## config.mk

```make
export PLATFORM = ihp-sg13g2
export DESIGN_NAME = mul_issue_ctrl
export DESIGN_NICKNAME = d
export VERILOG_FILES = /design/src/rtl/mul_issue_ctrl.sv
export SDC_FILE = /design/constraint.sdc
export NUM_CORES = 1
export LEC_CHECK = 0
export BUFFER_PORTS_ARGS = -buffer_cell sg13g2_buf_4
export CAP_MARGIN = 20
export CORE_ASPECT_RATIO = 1.1
export CORE_UTILIZATION = 55
export CTS_BUF_LIST = sg13g2_buf_8
export DETAILED_ROUTE_END_ITERATION = 7
export GPL_TIMING_DRIVEN = 0
export HOLD_SLACK_MARGIN = 0.1
export PLACE_DENSITY = 0.83
export SETUP_SLACK_MARGIN = 0.05
export SKIP_CTS_REPAIR_TIMING = 1
export SYNTH_ARGS = -nofsm -noshare
export SYNTH_HDL_FRONTEND = slang
export SYNTH_SLANG_ARGS = --single-unit
```

## constraint.sdc

```tcl
create_clock -name clk_i -period 1.1 [get_ports clk_i]
set_input_delay 0.165 -clock clk_i [delete_from_list [all_inputs] [get_ports clk_i]]
set_output_delay 0.165 -clock clk_i [all_outputs]
set_load 0.02 [all_outputs]
```

## src/rtl/mul_issue_ctrl.sv

```systemverilog
// mul_issue_ctrl
// Buffers (a, b) operand pairs in a small FIFO, launches each pair into
// seq_mul with a one-cycle start pulse, waits the multiplier latency,
// captures the product and holds it on a valid/ready output port.
// Only one multiply is ever in flight.

module mul_issue_ctrl #(
    parameter int W       = 4,
    parameter int MUL_LAT = 4,
    parameter int DEPTH   = 2
) (
    input  logic           clk_i,
    input  logic           rst_ni,

    input  logic           in_valid_i,
    output logic           in_ready_o,
    input  logic [W-1:0]   in_a_i,
    input  logic [W-1:0]   in_b_i,

    output logic           mul_start_o,
    output logic [W-1:0]   mul_a_o,
    output logic [W-1:0]   mul_b_o,
    input  logic [2*W-1:0] mul_op_i,

    output logic           out_valid_o,
    input  logic           out_ready_i,
    output logic [2*W-1:0] out_p_o,
    output logic [W-1:0]   out_a_o,
    output logic [W-1:0]   out_b_o,
    output logic [7:0]     done_cnt_o
);

    // DEPTH is a power of two, so the pointers wrap for free.
    localparam int PTR_W  = $clog2(DEPTH);
    localparam int CNT_W  = $clog2(DEPTH) + 1;
    localparam int WAIT_W = (MUL_LAT > 0) ? $clog2(MUL_LAT + 1) : 1;

    typedef enum logic [1:0] {
        IDLE  = 2'd0,
        ISSUE = 2'd1,
        WAIT  = 2'd2,
        HOLD  = 2'd3
    } state_e;

    state_e state_q, state_d;

    // Operand FIFO storage and bookkeeping
    logic [W-1:0]     fifoA_q [DEPTH];
    logic [W-1:0]     fifoB_q [DEPTH];
    logic [PTR_W-1:0] wrPtr_q, wrPtr_d;
    logic [PTR_W-1:0] rdPtr_q, rdPtr_d;
    logic [CNT_W-1:0] count_q, count_d;

    logic             fifoFull;
    logic             fifoEmpty;
    logic             push;
    logic             pop;
    logic [W-1:0]     headA;
    logic [W-1:0]     headB;

    // Sequencer and result registers
    logic [WAIT_W-1:0] waitCnt_q, waitCnt_d;
    logic              outValid_q, outValid_d;
    logic [2*W-1:0]    outP_q, outP_d;
    logic [W-1:0]      outA_q, outA_d;
    logic [W-1:0]      outB_q, outB_d;
    logic [7:0]        doneCnt_q, doneCnt_d;

    logic              issuing;

    assign fifoFull  = (count_q == CNT_W'(DEPTH));
    assign fifoEmpty = (count_q == '0);
    assign headA     = fifoA_q[rdPtr_q];
    assign headB     = fifoB_q[rdPtr_q];

    // Ready depends only on the registered count, never on the same-cycle pop.
    assign in_ready_o = !fifoFull;
    assign push       = in_valid_i && in_ready_o;

    assign issuing     = (state_q == ISSUE);
    assign mul_start_o = issuing;
    assign mul_a_o     = issuing ? headA : '0;
    assign mul_b_o     = issuing ? headB : '0;

    assign out_valid_o = outValid_q;
    assign out_p_o     = outP_q;
    assign out_a_o     = outA_q;
    assign out_b_o     = outB_q;
    assign done_cnt_o  = doneCnt_q;

    // FIFO pointer and occupancy update; push and pop together keep the count.
    always_comb begin
        wrPtr_d = wrPtr_q;
        rdPtr_d = rdPtr_q;
        count_d = count_q;
        if (push) begin
            wrPtr_d = wrPtr_q + PTR_W'(1);
        end
        if (pop) begin
            rdPtr_d = rdPtr_q + PTR_W'(1);
        end
        case ({push, pop})
            2'b10:   count_d = count_q + CNT_W'(1);
            2'b01:   count_d = count_q - CNT_W'(1);
            default: count_d = count_q;
        endcase
    end

    // FIFO storage write on accepted input.
    always_ff @(posedge clk_i or negedge rst_ni) begin
        if (!rst_ni) begin
            for (int i = 0; i < DEPTH; i++) begin
                fifoA_q[i] <= '0;
                fifoB_q[i] <= '0;
            end
        end else if (push) begin
            fifoA_q[wrPtr_q] <= in_a_i;
            fifoB_q[wrPtr_q] <= in_b_i;
        end
    end

    // FIFO pointer and count registers.
    always_ff @(posedge clk_i or negedge rst_ni) begin
        if (!rst_ni) begin
            wrPtr_q <= '0;
            rdPtr_q <= '0;
            count_q <= '0;
        end else begin
            wrPtr_q <= wrPtr_d;
            rdPtr_q <= rdPtr_d;
            count_q <= count_d;
        end
    end

    // Issue/wait/hold sequencer: next state, pop, and result register updates.
    always_comb begin
        state_d    = state_q;
        waitCnt_d  = waitCnt_q;
        outValid_d = outValid_q;
        outP_d     = outP_q;
        outA_d     = outA_q;
        outB_d     = outB_q;
        doneCnt_d  = doneCnt_q;
        pop        = 1'b0;

        unique case (state_q)
            IDLE: begin
                if (!fifoEmpty) begin
                    state_d = ISSUE;
                end
            end

            ISSUE: begin
                pop       = !fifoEmpty;
                outA_d    = headA;
                outB_d    = headB;
                waitCnt_d = WAIT_W'(MUL_LAT);
                state_d   = WAIT;
            end

            WAIT: begin
                if (waitCnt_q != '0) begin
                    waitCnt_d = waitCnt_q - WAIT_W'(1);
                end else begin
                    outP_d     = mul_op_i;
                    outValid_d = 1'b1;
                    state_d    = HOLD;
                end
            end

            HOLD: begin
                if (out_ready_i) begin
                    doneCnt_d  = doneCnt_q + 8'd1;
                    outValid_d = 1'b0;
                    state_d    = fifoEmpty ? IDLE : ISSUE;
                end
            end

            default: begin
                state_d = IDLE;
            end
        endcase
    end

    // Sequencer state and result registers; reset drops any in-flight result.
    always_ff @(posedge clk_i or negedge rst_ni) begin
        if (!rst_ni) begin
            state_q    <= IDLE;
            waitCnt_q  <= '0;
            outValid_q <= 1'b0;
            outP_q     <= '0;
            outA_q     <= '0;
            outB_q     <= '0;
            doneCnt_q  <= '0;
        end else begin
            state_q    <= state_d;
            waitCnt_q  <= waitCnt_d;
            outValid_q <= outValid_d;
            outP_q     <= outP_d;
            outA_q     <= outA_d;
            outB_q     <= outB_d;
            doneCnt_q  <= doneCnt_d;
        end
    end

`ifndef SYNTHESIS
    // The start pulse is always followed by at least one quiet cycle.
    startIsPulse: assert property (@(posedge clk_i) disable iff (!rst_ni)
        mul_start_o |=> !mul_start_o);

    // ISSUE is only ever entered with something to pop.
    issueHasData: assert property (@(posedge clk_i) disable iff (!rst_ni)
        issuing |-> !fifoEmpty);

    // A held result stays put until it is taken.
    holdIsStable: assert property (@(posedge clk_i) disable iff (!rst_ni)
        (out_valid_o && !out_ready_i) |=> (out_valid_o && $stable(out_p_o)
                                           && $stable(out_a_o) && $stable(out_b_o)));
`endif

endmodule

```

==> results.cfg, run 1 <==
[global_routing]
grt_pass1_wl_um = 11150
grt_start_max_net_pins = 9
antenna_found_initial = 0
track_usage_pct = 7.008
overflow = 0
grt_pass1_vias = 1709

[floorplan]
core-area_um2 = 7053
die_h_um = 124.5
tap_cells = 0
die_area_um2 = 14490
rows = 23
die_x_um = 116.4
io_pins = 55
floorplan.initialDensity_pct = 56.83

[yosys]
synthesis.area_um2 = 4008
synthCells = 183
seq_area_frac_synth_pct = 61.11
ys_ff_latch = 50
syn_area_per_cell_um2 = 21.90
synth_nets = 203
ys_types = 27
ys_warn_count = 1

[clocking]
cts-root-to-sink-buffers = 2
tritoncts = built
clk_root_buffer_cell = buf_8
htree_num_levels = 3
clkLatencyLatePin_ps = 170
clk_pin_slew_ps = 30
cts.sink_count = 50
numCtsBuffers = 9

[cells_and_area]
area_growth_pct = 39.79
final_cells = 285
drive_above_1_share_pct = 33.68
final_util_pct = 79.44
antenna_cells = 0
fin_area_um2 = 5603
final_nets = 301

[power_and_ir_drop]
p_leak_nw = 148.8
ir_drop_mv = 16.56
power-per-cell-area_nw_per_um2 = 1450
power_mw = 8.125

[sta]
clock.fmax_mhz = 795.6
finalWorstSetupSlack_ps = -156.9
max-slew-margin-rel_pct = 90.80
fin_crit_sh_pct = 114.3
holdWs_ps = 184.1
timing.final.hold_violations = 0
worstMarginPinSlew_ps = 230.7
finalSetupViolCount = 9
period_minus_slack_ps = 1257
rsz0062_at_grt = yes
drv_fanout = 0
tns_ps = -920.7
fin_skew_ps = 2.753
slew_violations = 0

[critical_path]
crit_path_start_kind = flop
reg2reg_depth = 10
crit_fanout = 6
critPathArrivalTime_ps = 1090
critPathKind = flop to output port
cp-end-kind = output port
worst_ep_required_time_ps = 940

[detailed_routing]
viasPerCell = 5.860
antenna_left = 0
drt_first_pass_iters = 4
wl_per_cell_um = 26.94
drt_drc_violations_left = 0
vias = 1670
wl_um = 7677
drt-initial-drc-count = 68

[hold_path]
holdPathStages = 2
hold_class = input port to flop

[placed_design]
placed_cell_area_um2 = 4908
port_buffers = 54
place_congestion = 0.5264
hpwlAfterDp_um = 5461
dp_slack_ps = -413.5
dp.cells = 253

[status]
violations = negative setup slack
status = finished with violations

[flow_run]
max_cap_viol_count = 0
==> path summary, 6_finish.rpt <==
kind	startpoint	end	slack, ps
hold / removal	mul_op_i[4]	out_p_o[4]	180
hold reg to reg	done_cnt_o[7]	done_cnt_o[7]	280
min in group asynchronous	rst_ni	out_p_o[5]	300
setup reg to reg	state_q[1]	out_a_o[1]	0
setup / recovery	state_q[1]	mul_a_o[1]	-160
max in group asynchronous	rst_ni	rdPtr_q	210
==> cell families (layout without fill, tap and decap cells) <==
group	Yosys count	after routing	share of synthesized area, %
XOR/XNOR	9	9	3.259
multiplexers	25	25	11.32
AO/OA/AOI/OAI	32	32	8.147
buffers and inverters	18	120	4.527
flip-flops	50	50	61.11
AND/OR/NAND/NOR	49	49	11.63
==> state kept, by name (all words and copies together) (netlist names) <==
register / flops
count_q: 2
fifoA_q: 8
wrPtr_q: 1
out_valid_o: 1
out_a_o: 4
fifoB_q: 8
waitCnt_q: 3
out_b_o: 4
rdPtr_q: 1
out_p_o: 8
done_cnt_o: 8
state_q: 2
==> layout make-up <==
type                    count  area (µm²)
inverters                  10       59.88
fillers                   257        1450
clock inverters             6       32.66
multi-input cells         115        1421
plain buffers               8       168.7
flip-flops and latches     50        2451
repair buffers             87        1257
clock buffers               9       212.3
==> cells in the mapped netlist <==
cell type / number / area [µm²]
nor4_2: 2 / 43.55
nor3_2: 1 / 16.33
dfrbpq_1: 50 / 2449
buf_4: 5 / 72.58
xnor2_1: 5 / 72.58
nand2_1: 14 / 101.6
nor2b_1: 2 / 18.14
nor2_1: 3 / 21.77
nor3_1: 3 / 27.22
buf_1: 1 / 7.258
nand2b_1: 12 / 108.9
nand2b_2: 1 / 14.52
xor2_1: 4 / 58.06
mux2_1: 25 / 453.6
nand3b_1: 1 / 12.70
inv_1: 10 / 54.43
o21ai_1: 9 / 81.65
a21o_1: 9 / 114.3
and2_1: 2 / 18.14
or2_2: 1 / 10.89
nor2b_2: 1 / 12.70
and3_1: 1 / 12.70
buf_8: 2 / 47.17
a22oi_1: 2 / 21.70
nand4_1: 1 / 10.89
nand3_1: 4 / 36.29
a21oi_1: 12 / 108.9
==> critical path, stage by stage (launching register included) <==
cell and delay (ps):
dfrbpq_1 180, buf_8 80, buf_16 70, nand2b_2 100
buf_8 80, buf_16 70, buf_16 70, buf_16 70
a21oi_2 90, buf_8 100
==> power breakdown <==
part / switching [mW] / internal (mW)
sequential: 0.362 / 3.64
clock: 0.456 / 0.618
combinational: 1.27 / 1.78
==> layout by cell type, fill, tap and decap left out, types with 2 or more instances in the layout <==
cell type  netlist  layout
buf_4            5      53
xnor2_1          5       5
inv_1           10      15
nor3_1           3       3
nand2b_2         1       2
a21o_1           9       9
buf_8            2      21
nand3_1          4       4
a21oi_2          0       7
nor2_1           3       3
xor2_1           4       4
nand2_1         14      14
dfrbpq_1        50      49
nor4_2           2       2
o21ai_1          9       9
buf_1            1      24
nand2b_1        12      11
buf_2            0       2
a22oi_1          2       2
a21oi_1         12       5
mux2_1          25      25
and2_1           2       2
nor2b_1          2       2
buf_16           0       4
==> per-layer routing <==
metal	vias to the layer above	track usage, %	wire length, µm
Metal1	864	-	-
Metal2	772	18.43	4386
Metal3	34	10.56	3151
Metal4	0	0.1321	139
Metal5	-	0	0
Note: power is estimated with default switching activity, not from simulation.
==> run 2, diff against run 1 <==
--- a/config.mk
+++ b/config.mk
@@ -15,7 +15,6 @@
 export HOLD_SLACK_MARGIN = 0.1
 export PLACE_DENSITY = 0.83
 export SETUP_SLACK_MARGIN = 0.05
-export SKIP_CTS_REPAIR_TIMING = 1
 export SYNTH_ARGS = -nofsm -noshare
 export SYNTH_HDL_FRONTEND = slang
 export SYNTH_SLANG_ARGS = --single-unit
==> run 2 against run 1 <==
The run still ends with negative setup slack unresolved; setup slack better by 34 ps; die area unchanged; via count up 4.6%; register-to-register slack worse by 40 ps; wire length up 8.3%; critical path type unchanged; largest power group unchanged; highest routed layer unchanged.
==> results.cfg, run 2 (synthesis gave the netlist of run 1 again) <==
[critical_path]
critPathKind = flop to output port
critPathArrivalTime_ps = 1060
crit_path_start_kind = flop
cpMaxStageDelayCell = dfrbpq_1
worstPathCellList = buf_8 > buf_16 > nand2b_2 > buf_8 > buf_16 > buf_16 > buf_16 > a21oi_2 > buf_8
max_stage_delay_ps = 190
cp-end-kind = output port
crit_fanout = 5
path_common_cell = buf_16
path_buf_inv = 7
worst_ep_required_time_ps = 940
path_delay_family = buffers and inverters

[cells_and_area]
fin_area_um2 = 5775
antenna_cells = 0
final_nets = 310
final_cell_mix = 51 x buf_4, 49 x dfrbpq_1, 29 x buf_1
drive_above_1_share_pct = 36.05
area_growth_pct = 44.09
layout_commonest_cell = buf_4

[power_and_ir_drop]
ir_drop_mv = 14.86
p_leak_nw = 145.1
power_mw = 8.377
p_seq_share_pct = 47.7
intPower_mw = 6.175
clock_power_share_pct = 13.0
p_switching_mw = 2.203
power-per-cell-area_nw_per_um2 = 1451
combPwrFrac_pct = 39.3
swShare_pct = 26.29

[detailed_routing]
wl_metal3_um = 3349
metal2Wirelength_um = 4694
vias = 1747
drt_first_pass_iters = 4
drt-initial-drc-count = 102
dr_wl_metal4_um = 271
viasPerCell = 5.942
antenna_left = 0
drt_drc_violations_left = 0
wl_um = 8316
wl_per_cell_um = 28.29

[floorplan]
die_h_um = 124.5
io_pins = 55
die_area_um2 = 14490
core-area_um2 = 7053
tap_cells = 0
floorplan.initialDensity_pct = 56.83
die_x_um = 116.4
rows = 23

[clocking]
cts_hold_buf = 0
clk_pin_slew_ps = 30
cts.sink_count = 50
numCtsBuffers = 9
htree_num_levels = 3
clk_root_buffer_cell = buf_8
tritoncts = built
cts-root-to-sink-buffers = 2
clkLatencyLatePin_ps = 180

[sta]
fin_skew_ps = 2.919
finalSetupViolCount = 11
worstMarginPinSlew_ps = 263.5
fin_crit_sh_pct = 111.1
period_minus_slack_ps = 1223
rsz0062_at_grt = yes
slew_violations = 0
drv_fanout = 0
timing.final.hold_violations = 0
max-slew-margin-rel_pct = 89.49
finalWorstSetupSlack_ps = -122.6
clock.fmax_mhz = 817.9

[placed_design]
hpwlAfterDp_um = 5461
placed_cell_area_um2 = 4908
place_congestion = 0.5264
port_buffers = 54

[global_routing]
grt_start_max_net_pins = 9
grt_pass1_vias = 1828
overflow = 0
grt_pass1_wl_um = 12740
antenna_found_initial = 0
track_usage_pct = 8.042

[hold_path]
hold_class = input port to flop

[flow_run]
max_cap_viol_count = 0

[status]
status = finished with violations
violations = negative setup slack
[run 2: worst paths after layout]
| kind | from | endpoint | cells past startpoint | slack, ps |
|---|---|---|---|---|
| min | mul_op_i[4] | out_p_o[4] | 2 | 180 |
| min in group asynchronous | rst_ni | out_p_o[5] | 2 | 300 |
| max in group asynchronous | rst_ni | state_q[1] | 4 | 210 |
| max reg2reg | state_q[0] | count_q[0] | 11 | -40 |
| max | state_q[0] | mul_a_o[1] | 9 | -120 |
| min reg2reg | done_cnt_o[7] | done_cnt_o[7] | 1 | 270 |
[run 2: metrics by stage]
stage	util [%]	worst slack (ps)	std cells	setup TNS [ps]	hold WS [ps]
CTS	79.52	-157.2	284	-945.0	175.0
global route	81.89	-171.2	294	-1460	161.6
floorplan	-	181.0	183	0	262.0
detailed placement	69.59	-413.5	253	-4986	271.5
global placement	67.94	57.33	237	0	270.6
finish	81.89	-122.6	294	-734.2	182.2
[run 2: area by class of cell]
| type | count | area [µm²] |
|---|---|---|
| multi-input cells | 115 | 1455 |
| fillers | 229 | 1277 |
| plain buffers | 8 | 168.7 |
| flip-flops and latches | 50 | 2451 |
| repair buffers | 96 | 1399 |
| inverters | 10 | 56.25 |
| clock buffers | 9 | 212.3 |
| clock inverters | 6 | 32.66 |
[run 2: power by group through the flow]
stage,clock [mW],sequential (mW),combinational (mW)
5_1_grt,1.17,4.07,3.50
3_5_place_dp,0,4.01,2.48
6_report,1.09,4.00,3.29
3_3_place_gp,0,3.99,2.36
4_1_cts,1.08,4.00,3.01
2_1_floorplan,0,4.14,1.31
[run 2: layer usage]
metal / vias to the layer above / GRT usage [%] / share of wire [%]
Metal3: 42 / 11.09 / 40
Metal4: 0 / 0.2312 / 3.3
Metal1: 882 / - / -
Metal2: 823 / 22.46 / 56
Metal5: - / 0 / 0
[run 2: worst reg2reg max path, stage delays in order (launching register included)]
cell,delay [ps]
dfrbpq_1,190
buf_8,80
buf_16,60
nand2b_2,60
buf_8,90
buf_16,70
buf_1,80
buf_2,90
inv_2,50
buf_8,80
a21oi_1,60
o21ai_1,110
[run 2: repair_timing]
action	4_1_cts	5_1_grt
pin swaps	2	7
endpoints found under the hold margin	0	0
endpoints found under the setup margin	34	40
gates resized for setup	44	18
setup buffers	16	14
==> run 3, diff against run 2 <==
--- a/config.mk
+++ b/config.mk
@@ -13,7 +13,9 @@
 export DETAILED_ROUTE_END_ITERATION = 7
 export GPL_TIMING_DRIVEN = 0
 export HOLD_SLACK_MARGIN = 0.1
+export MAX_ROUTING_LAYER = Metal4
 export PLACE_DENSITY = 0.83
+export REMOVE_ABC_BUFFERS = 1
 export SETUP_SLACK_MARGIN = 0.05
 export SYNTH_ARGS = -nofsm -noshare
 export SYNTH_HDL_FRONTEND = slang
==> run 3 against run 2 <==
Die area unchanged; via count down 7.9%; setup slack better by 170 ps; non-clock buffer count down 6; critical path depth down 4; global-route usage up 2.0 points; total power down 5.6%; the run now ends clean; sequential share of layout area up 2.2 points; register-to-register slack better by 130 ps.
==> results.cfg, run 3 (synthesis gave the netlist of run 1 again) <==
[critical_path]
crit_fanout = 7
critPathArrivalTime_ps = 890
critPathKind = flop to output port
cp-end-kind = output port
path_depth = 5
worst_ep_required_time_ps = 940
path_common_cell = buf_8
max_stage_delay_ps = 190
worstPathCellList = buf_8 > nand2b_2 > buf_8 > a21oi_2 > buf_8
path_delay_family = buffers and inverters
reg2reg_depth = 8
crit_path_start_kind = flop
path_buf_inv = 3
cpMaxStageDelayCell = dfrbpq_2

[cells_and_area]
final_util_pct = 78.00
area_growth_pct = 37.26
drive_above_1_share_pct = 32.99
antenna_cells = 0
final_cell_mix = 47 x dfrbpq_1, 47 x buf_4, 33 x buf_1
final_nets = 304

[power_and_ir_drop]
clock_power_share_pct = 13.4
p_leak_nw = 152.6
p_switching_mw = 2.036
power-per-cell-area_nw_per_um2 = 1438
combPwrFrac_pct = 36.1
p_seq_share_pct = 50.6
swShare_pct = 25.73
ir_drop_mv = 7.778
intPower_mw = 5.876

[clocking]
cts.sink_count = 50
htree_num_levels = 3
cts-root-to-sink-buffers = 2
clkLatencyLatePin_ps = 170
numCtsBuffers = 9
cts_hold_buf = 0
tritoncts = built
clk_pin_slew_ps = 30
clk_root_buffer_cell = buf_8

[placed_design]
hpwlAfterDp_um = 5223
place_congestion = 0.6387
port_buffers = 54

[sta]
worstMarginPinSlew_ps = 226.1
finalSetupViolCount = 0
fin_skew_ps = 1.059
fin_crit_sh_pct = 95.52
clock.fmax_mhz = 951.7
holdWs_ps = 183.5
rsz0062_at_grt = yes
drv_fanout = 0
max-slew-margin-rel_pct = 90.98
slew_violations = 0
period_minus_slack_ps = 1051
timing.final.hold_violations = 0

[floorplan]
io_pins = 55
tap_cells = 0
die_x_um = 116.4
rows = 23
core-area_um2 = 7053
die_h_um = 124.5
die_area_um2 = 14490
floorplan.initialDensity_pct = 56.83

[flow_run]
max_cap_viol_count = 0

[global_routing]
grt_pass1_vias = 1691
track_usage_pct = 10.05
antenna_found_initial = 0
grt_pass1_wl_um = 11530
overflow = 0
grt_start_max_net_pins = 9

[detailed_routing]
drt_drc_violations_left = 0
wl_um = 7403
wl_per_cell_um = 25.70
viasPerCell = 5.587
drt_first_pass_iters = 4
vias = 1609
antenna_left = 0
drt-initial-drc-count = 89

[hold_path]
hold_class = input port to flop
holdPathStages = 2

[status]
status = finished, final reports clean
[run 3: what timing repair did]
item / CTS / global route
gates cloned: 0 / 0
pin swaps: 1 / 7
resized for setup: 34 / 14
hold endpoints to repair: 0 / 0
setup buffers: 17 / 13
endpoints found under the setup margin: 44 / 23
[run 3: per-stage QoR]
stage	instance area, µm²	instances	total power [mW]	setup slack, ps	TNS, ps
CTS	5323	276	7.728	-24.99	-46.32
finish	5501	288	7.911	49.30	0
global route	5501	288	8.285	-9.634	-15.40
detailed placement	4788	246	6.327	-89.15	-1007
floorplan	3881	175	5.297	8.701	0
global placement	4665	229	6.187	-207.3	-3935
[run 3: final timing paths]
path                            slack, ps          start            end
max in group asynchronous             460         rst_ni     out_b_o[1]
worst min-delay path                  180    mul_op_i[7]     out_p_o[7]
worst min register to register        290  done_cnt_o[7]  done_cnt_o[7]
min in group asynchronous             340         rst_ni     out_a_o[1]
worst max register to register         90     state_q[1]     out_b_o[0]
worst max-delay path                   50     state_q[1]     mul_b_o[1]
[run 3: power groups by stage]
stage	Clock, mW	Combinational [mW]	Sequential (mW)
final	1.06	2.86	4.00
after global routing	1.14	3.07	4.07
after CTS	1.07	2.66	3.99
after detailed placement	0	2.32	4.00
after global placement	0	2.14	4.05
after floorplan	0	1.11	4.18
[run 3: area by class of cell]
cell class	instances	area, µm²
inverter	10	59.88
clock inverter	6	32.66
clock buffer	9	212.3
timing repair buffer	98	1303
sequential	50	2455
fill	266	1551
multi-input combinational	115	1439
[run 3: routing by layer]
| metal | vias up | track usage, % | wire, µm |
|---|---|---|---|
| Metal5 | - | - | 0 |
| Metal2 | 718 | 20.08 | 4332 |
| Metal1 | 866 | - | - |
| Metal3 | 25 | 10.07 | 2992 |
| Metal4 | 0 | 0 | 78 |
